### src/rtl/alu_cmd_issuer.sv
// Queues tagged ALU commands and drives a registered 64-bit ALU, one command in flight.
// Latency: accept -> response is 3 cycles from idle. cmd_ready drops when the FIFO is full; rsp_* hold until rsp_ready.
module alu_cmd_issuer #(
  parameter int WIDTH = 64,
  parameter int DEPTH = 4,
  parameter int TAG_W = 4
) (
  input  logic                     clk,
  input  logic                     reset,
  input  logic                     cmd_valid,
  output logic                     cmd_ready,
  input  logic [WIDTH-1:0]         cmd_a,
  input  logic [WIDTH-1:0]         cmd_b,
  input  logic [3:0]               cmd_op,
  input  logic [TAG_W-1:0]         cmd_tag,
  output logic [WIDTH-1:0]         alu_a,
  output logic [WIDTH-1:0]         alu_b,
  output logic [3:0]               alu_op,
  input  logic [WIDTH-1:0]         alu_result,
  output logic                     rsp_valid,
  input  logic                     rsp_ready,
  output logic [WIDTH-1:0]         rsp_result,
  output logic [TAG_W-1:0]         rsp_tag,
  output logic [$clog2(DEPTH):0]   count,
  output logic                     busy
);

  localparam int AW = $clog2(DEPTH);
  localparam int CW = AW + 1;
  localparam logic [CW-1:0] FULL = CW'(DEPTH);

  typedef enum logic [1:0] {IDLE, SETUP, WAIT, RESP} state_t;

  state_t            state, next_state;
  logic [WIDTH-1:0]  a_mem   [DEPTH];
  logic [WIDTH-1:0]  b_mem   [DEPTH];
  logic [3:0]        op_mem  [DEPTH];
  logic [TAG_W-1:0]  tag_mem [DEPTH];
  logic [AW-1:0]     wr_ptr, rd_ptr;
  logic [CW-1:0]     count_q;
  logic [TAG_W-1:0]  tag_q;
  logic              push, pop;

  // Readiness looks only at registered occupancy, so a same-cycle pop never frees a slot.
  assign cmd_ready = (count_q != FULL);
  assign count     = count_q;
  assign push      = cmd_valid & cmd_ready;
  assign busy      = (state != IDLE) || (count_q != '0);

  always_comb begin
    next_state = state;
    pop        = 1'b0;
    case (state)
      IDLE: begin
        if (count_q != '0) begin
          pop        = 1'b1;
          next_state = SETUP;
        end
      end
      SETUP: next_state = WAIT;
      WAIT:  next_state = RESP;
      RESP: begin
        if (rsp_ready) begin
          if (count_q != '0) begin
            pop        = 1'b1;
            next_state = SETUP;
          end else begin
            next_state = IDLE;
          end
        end
      end
      default: next_state = IDLE;
    endcase
  end

  // Storage needs no reset: entries are only read while count says they are valid.
  always_ff @(posedge clk) begin
    if (push) begin
      a_mem[wr_ptr]   <= cmd_a;
      b_mem[wr_ptr]   <= cmd_b;
      op_mem[wr_ptr]  <= cmd_op;
      tag_mem[wr_ptr] <= cmd_tag;
    end
  end

  always_ff @(posedge clk) begin
    if (reset) begin
      state      <= IDLE;
      wr_ptr     <= '0;
      rd_ptr     <= '0;
      count_q    <= '0;
      alu_a      <= '0;
      alu_b      <= '0;
      alu_op     <= '0;
      tag_q      <= '0;
      rsp_valid  <= 1'b0;
      rsp_result <= '0;
      rsp_tag    <= '0;
    end else begin
      state <= next_state;
      if (push) wr_ptr <= wr_ptr + AW'(1);
      if (pop) begin
        alu_a  <= a_mem[rd_ptr];
        alu_b  <= b_mem[rd_ptr];
        alu_op <= op_mem[rd_ptr];
        tag_q  <= tag_mem[rd_ptr];
        rd_ptr <= rd_ptr + AW'(1);
      end
      case ({push, pop})
        2'b10:   count_q <= count_q + CW'(1);
        2'b01:   count_q <= count_q - CW'(1);
        default: count_q <= count_q;
      endcase
      // The ALU result is only meaningful one cycle after it sampled the operands.
      if (state == WAIT) begin
        rsp_result <= alu_result;
        rsp_tag    <= tag_q;
        rsp_valid  <= 1'b1;
      end else if (state == RESP && rsp_ready) begin
        rsp_valid <= 1'b0;
      end
    end
  end

endmodule

### config.mk
export PLATFORM = asap7
export DESIGN_NAME = alu_cmd_issuer
export DESIGN_NICKNAME = d
export VERILOG_FILES = /design/src/rtl/alu_cmd_issuer.sv
export SDC_FILE = /design/constraint.sdc
export NUM_CORES = 1
export LEC_CHECK = 0
export BUFFER_PORTS_ARGS = -buffer_cell BUFx2_ASAP7_75t_R
export CAP_MARGIN = 20
export CORE_MARGIN = 1
export CORE_UTILIZATION = 50
export CORNER = TC
export CTS_CLUSTER_DIAMETER = 5
export DETAILED_ROUTE_END_ITERATION = 10
export GPL_TIMING_DRIVEN = 0
export PLACE_DENSITY = 0.79
export SKIP_CTS_REPAIR_TIMING = 1
export SYNTH_ARGS = -nofsm -noshare
export SYNTH_HDL_FRONTEND = slang
export SYNTH_SLANG_ARGS = --single-unit
### constraint.sdc
# times in ps, capacitances in fF
create_clock -name clk -period 720 [get_ports clk]
set_clock_uncertainty 15 [all_clocks]
set_input_delay 144 -clock clk [delete_from_list [all_inputs] [get_ports clk]]
set_output_delay 144 -clock clk [all_outputs]
set_load 10 [all_outputs]
==> impl_metrics.py, run 1 <==
metrics = {
    "placement": {
        "dp_hpwl_um": 8677,
        "dp.cells": 4305,
        "place.port_buffers": 409,
        "placed_area_um2": 499.8,
        "place_congestion": 0.5899,
        "post-place-ws_ps": 280.2,
    },
    "routing": {
        "wire_per_inst_um": 2.704,
        "drt_first_pass_iters": 4,
        "vias_per_cell": 7.643,
        "drtIter0Drc": 873,
        "wl_m3_um": 5349,
        "m4_length_um": 1786,
        "ant_nets": 0,
        "vias": 34280,
        "m2_length_um": 4385,
        "highest_layer": "M6",
        "drcViolationCount": 0,
        "totalWireLength_um": 12130,
    },
    "timing": {
        "fmax_mhz": 2192,
        "hold_viol_final": 0,
        "relSlewSlack": 0.6376,
        "rsz0062_at_grt": "false",
        "period_share": 0.6336,
        "tightest_slew_ps": 116.0,
        "tns_ps": 0,
        "setup_ws_ps": 263.8,
        "setup_viol": 0,
        "drv_slew": 0,
        "min_period_ps": 456.2,
    },
    "status": {
        "status": "completed",
    },
    "clock_tree": {
        "h-tree-depth": 3,
        "cts_buffer_depth": 3,
        "clockRootBuffer": "BUFx8",
        "path_clk_slew_ps": 15,
        "clock_latency_ps": 110,
        "numCtsBuffers": 96,
        "clkSinkCount": 758,
        "cts_tree": "built",
    },
    "synthesis": {
        "synth_top_area_share": 0.4786,
        "synthCells": 3615,
        "synth-seq-cells": 758,
        "yosysWarnings": 1,
        "synth.largest_area_cell": "DFFHQNx1",
        "synthTopCellsByArea": "DFFHQNx1 (48%), OA211x2 (12%), AO21x1 (10%), NOR2x1 (10%), NAND2x1 (5.2%)",
        "yosysSeqAreaShare": 0.4786,
        "syn_avg_cell_area_um2": 0.1278,
        "syn_nets": 3819,
        "synth.distinct_cells": 23,
        "netlist_area_um2": 461.8,
    },
    "grt": {
        "grt_first_pass_wirelength_um": 17500,
        "grt_pass1_vias": 30080,
        "grt_max_degree": 17,
        "track_usage": 0.1350,
        "grt-ovfl-total": 0,
    },
    "power": {
        "switching_share": 0.3604,
        "power_per_cell_area_nw_per_um2": 12690,
        "vdd_drop_max_uv": 4123,
        "pwr-share-clk": 0.260,
        "p_leak_nw": 479.0,
        "p_switching_mw": 2.496,
        "p_int_mw": 4.430,
        "seqPwrFrac": 0.350,
        "combinationalPowerShare": 0.390,
    },
    "worst_hold_path": {
        "hold_path_class": "primary input to flop",
        "hp-start": "cmd_a[48]",
    },
    "setup_path": {
        "path_class": "flop to output pin",
        "cp-startpoint": "state[1]",
        "cp-start-kind": "flop",
        "r2r_setup_slack_ps": 354,
        "critPathArrivalTime_ps": 297,
        "cp.required_ps": 561,
        "critical_path.max_fanout": 6,
        "cp-end-kind": "output pin",
        "reg2reg_from": "rd_ptr[1]",
    },
    "finish": {
        "fillerInstances": 4562,
        "area_growth_pct": 18.21,
        "nets": 4326,
        "drive_above_1_share": 0.3266,
        "multi_input_area_um2": 196.9,
        "antennaDiodeCount": 0,
        "finish.instance_area_um2": 545.9,
        "stdcell_count": 4485,
        "seqCellArea_um2": 221.0,
    },
    "flow_run": {
        "drv_cap": 0,
    },
    "floorplanning": {
        "coreArea_um2": 917.7,
        "die_area_um2": 1049,
        "floorplan.initialDensity": 0.5032,
        "placementRows": 112,
        "io_pins": 410,
        "die_w_um": 32.39,
        "die_h_um": 32.39,
    },
}
==> cells in the mapped netlist <==
master    number
AND2x2         7
AND3x1         6
AND4x1         1
AND5x1         1
AO21x1       550
AO21x2         1
AOI211x1       1
AOI21x1        1
BUFx12f        1
BUFx2        228
BUFx3         43
BUFx6f        13
DFFHQNx1     758
INVx1        488
NAND2x1      275
NOR2x1       546
OA211x2      478
OA21x2         5
OAI21x1        1
OR2x2          2
OR3x1        203
OR3x2          1
XNOR2x2        5
==> cell type report <==
cell class / instances / area share
Inverter: 488 / 0.03910
Clock inverter: 50 / 0.01461
Clock buffer: 130 / 0.06981
Timing Repair Buffer: 409 / 0.05462
Tap cell: 281 / 0.01501
Buffer: 285 / 0.04129
Multi-Input combinational cell: 2084 / 0.3607
Sequential cell: 758 / 0.4049
==> layout by cell type, fill, tap and decap left out, types with 10 or more instances in the layout <==
cell / instances
AO21x1: 550
BUFx6f: 13
INVx1: 488
INVx5: 14
BUFx24: 10
OA211x2: 478
INVx3: 15
NOR2x1: 546
BUFx2: 641
OR3x1: 203
NAND2x1: 275
DFFHQNx1: 758
BUFx16f: 92
BUFx3: 43
==> metrics by stage <==
step | utilization | total power, mW | hold WS (ps)
2_1_floorplan | - | 4.654 | 54.84
3_3_place_gp | 0.5446 | 5.113 | 56.57
3_5_place_dp | 0.5446 | 5.134 | 56.52
4_1_cts | 0.5949 | 6.915 | 39.23
5_1_grt | 0.5949 | 7.096 | 39.20
6_report | 0.5949 | 6.927 | 45.17
==> critical path: stages, from the launching register on <==
cell	delay [ps]
DFFHQNx1	68
NAND2x1	50
OR3x1	28
BUFx2	38
==> sequential cells by signal, indices dropped and copies added, names as in the netlist <==
register / cells
wr_ptr: 2
alu_b: 64
rsp_valid: 1
rsp_tag: 4
tag_q: 4
rd_ptr: 2
b_mem: 256
a_mem: 256
rsp_result: 64
count: 3
alu_a: 64
state: 2
op_mem: 16
tag_mem: 16
alu_op: 4
==> kinds of logic (layout without fill, tap and decap cells) <==
family,count (synthesis),after routing,share of synthesized area
xor gates and xnor gates,5,5,0.001736
buffers and inverters,773,1362,0.09503
and+or+nand+nor,1042,1042,0.1975
DFF,758,758,0.4786
AOI/OAI and AO/OA,1037,1037,0.2271
==> metal layers <==
layer,vias up,GRT usage
M1,12900,-
M2,18370,0.3201
M3,2616,0.2541
M4,384,0.04620
M5,11,0.04510
M6,0,0
M7,-,0
==> worst paths after layout <==
kind                                endpoint  cells past startpoint
worst max-delay path                    busy                      3
worst min register to register  a_mem[3][24]                      2
worst min-delay path            a_mem[1][48]                      2
worst max register to register     alu_op[0]                      6
==> power groups by stage <==
stage | logic (mW) | registers (mW) | clock network (mW)
floorplan | 2.22 | 2.43 | 0
global placement | 2.66 | 2.45 | 0
detailed placement | 2.68 | 2.46 | 0
CTS | 2.69 | 2.43 | 1.80
global route | 2.80 | 2.45 | 1.85
finish | 2.70 | 2.43 | 1.80
Power figures use the tool's default switching activity.
==> run 2, diff against run 1 <==
==> constraint.sdc (replaced) <==
# times in ps, capacitances in fF
create_clock -name clk -period 431 [get_ports clk]
set_clock_uncertainty 15 [all_clocks]
set_input_delay 86.2 -clock clk [delete_from_list [all_inputs] [get_ports clk]]
set_output_delay 86.2 -clock clk [all_outputs]
set_load 10 [all_outputs]
==> impl_metrics.py, run 2 (same netlist as run 1, synthesis figures left out) <==
metrics = {
    "power": {
        "p_leak_nw": 488.3,
        "power_per_cell_area_nw_per_um2": 20870,
        "p_total_mw": 11.60,
        "vdd_drop_max_uv": 6894,
    },
    "routing": {
        "drt_first_pass_iters": 6,
        "ant_nets": 0,
        "drcViolationCount": 0,
        "wire_per_inst_um": 2.648,
        "totalWireLength_um": 12240,
        "drtIter0Drc": 792,
        "vias_per_cell": 7.622,
        "m2_length_um": 4473,
        "vias": 35230,
        "m4_length_um": 1740,
        "wl_m3_um": 5581,
    },
    "timing": {
        "setup_viol": 0,
        "fmax_mhz": 2497,
        "rsz0062_at_grt": "false",
        "hold_viol_final": 0,
        "drv_slew": 0,
        "min_period_ps": 400.4,
        "period_share": 0.9291,
        "tns_ps": 0,
        "relSlewSlack": 0.6308,
        "tightest_slew_ps": 118.2,
    },
    "worst_hold_path": {
        "hold_path_class": "primary input to flop",
    },
    "setup_path": {
        "cp-start-kind": "flop",
        "cp.required_ps": 330,
        "critPathTopFamily": "simple AND/OR/NAND/NOR gates",
        "critical_path.endpoint": "busy",
        "rr_worst_depth": 6,
        "path_buf_inv": 1,
        "critical_path_depth": 3,
        "worst_path_largest_cell_delay_ps": 68,
        "path_class": "flop to output pin",
        "crit_slowest_cell": "DFFHQNx1",
        "cp-startpoint": "state[1]",
        "crit-reg2reg-capture": "alu_op[0]",
        "reg2reg_from": "rd_ptr[1]",
        "cp-end-kind": "output pin",
        "r2r_setup_slack_ps": 65,
        "critical_path.max_fanout": 6,
        "crit_chain": "NAND2x1 -> OR3x1 -> BUFx2",
        "critPathArrivalTime_ps": 299,
    },
    "placement": {
        "place.port_buffers": 409,
        "place_congestion": 0.5899,
        "dp_hpwl_um": 8677,
    },
    "finish": {
        "antennaDiodeCount": 0,
        "fillerInstances": 4526,
        "seqCellArea_um2": 221.0,
        "area_growth_pct": 20.37,
        "multi_input_area_um2": 196.9,
        "final_cell_mix": "BUFx2 (778), DFFHQNx1 (758), AO21x1 (550)",
        "final_common_cell": "BUFx2",
        "nets": 4463,
        "drive_above_1_share": 0.3478,
        "top_regs": "a_mem: 256 flops, b_mem: 256 flops",
    },
    "floorplanning": {
        "floorplan.initialDensity": 0.5032,
        "placementRows": 112,
        "coreArea_um2": 917.7,
        "io_pins": 410,
        "die_area_um2": 1049,
        "die_w_um": 32.39,
        "die_h_um": 32.39,
    },
    "clock_tree": {
        "numCtsBuffers": 96,
        "cts_tree": "built",
        "path_clk_slew_ps": 14,
        "cts_buffer_depth": 3,
        "clock_latency_ps": 110,
        "clockRootBuffer": "BUFx8",
        "clkSinkCount": 758,
        "h-tree-depth": 3,
    },
    "grt": {
        "grt-ovfl-total": 0,
        "track_usage": 0.1350,
        "grt_pass1_vias": 30080,
        "grt_first_pass_wirelength_um": 17500,
        "grt_max_degree": 17,
    },
    "status": {
        "status": "completed",
    },
    "flow_run": {
        "drv_cap": 0,
    },
}
==> run 2: changes by cell type in the layout (fill, tap and decap cells not counted), sizes merged <==
cell / change
BUF: +137
==> run 2: final cells by class <==
class / count / share of cell area
plain buffers: 285 / 0.04055
clock buffers: 130 / 0.06856
clock inverters: 50 / 0.01435
inverters: 488 / 0.03840
multi-input cells: 2084 / 0.3542
flip-flops and latches: 758 / 0.3976
well taps: 281 / 0.01474
repair buffers: 546 / 0.07160
==> run 2: report_power, final <==
group	switching (mW)	total [mW]	internal [mW]	leakage, nW
Sequential	0.500	4.05	3.55	173
Combinational	2.62	4.54	1.93	249
Clock	1.07	3.01	1.94	66.4
==> run 2: worst min-delay path by stage <==
stage	start	endpoint	depth (start not counted)
6_report	cmd_a[5]	a_mem[3][5]	3
3_3_place_gp	b_mem[3][23]	b_mem[3][23]	2
4_1_cts	cmd_b[28]	b_mem[1][28]	2
2_1_floorplan	a_mem[1][60]	a_mem[1][60]	2
5_1_grt	cmd_a[48]	a_mem[1][48]	3
3_5_place_dp	a_mem[1][43]	a_mem[1][43]	2
==> run 2: per-stage QoR <==
step	cell area [um^2]	cells	util	setup WS, ps	hold slack, ps
2_1_floorplan	461.8	3615	-	136.1	54.84
3_3_place_gp	499.8	4305	0.5446	51.07	56.57
3_5_place_dp	499.8	4305	0.5446	48.99	56.52
4_1_cts	545.9	4485	0.5949	29.63	-18.57
5_1_grt	555.9	4622	0.6057	21.51	0.6516
6_report	555.9	4622	0.6057	30.56	5.753
==> run 2: routing by layer <==
metal / part of all wire / vias up / GRT usage
M2: 0.37 / 18950 / 0.3201
M6: 0 / 0 / 0
M1: - / 13170 / -
M3: 0.46 / 2769 / 0.2541
M7: 0 / - / 0
M5: 0.036 / 0 / 0.04510
M4: 0.14 / 340 / 0.04620
==> run 2: worst min-delay path, cell delays in order <==
cell	delay (ps)
BUFx2	15
BUFx2	21
AO21x1	22
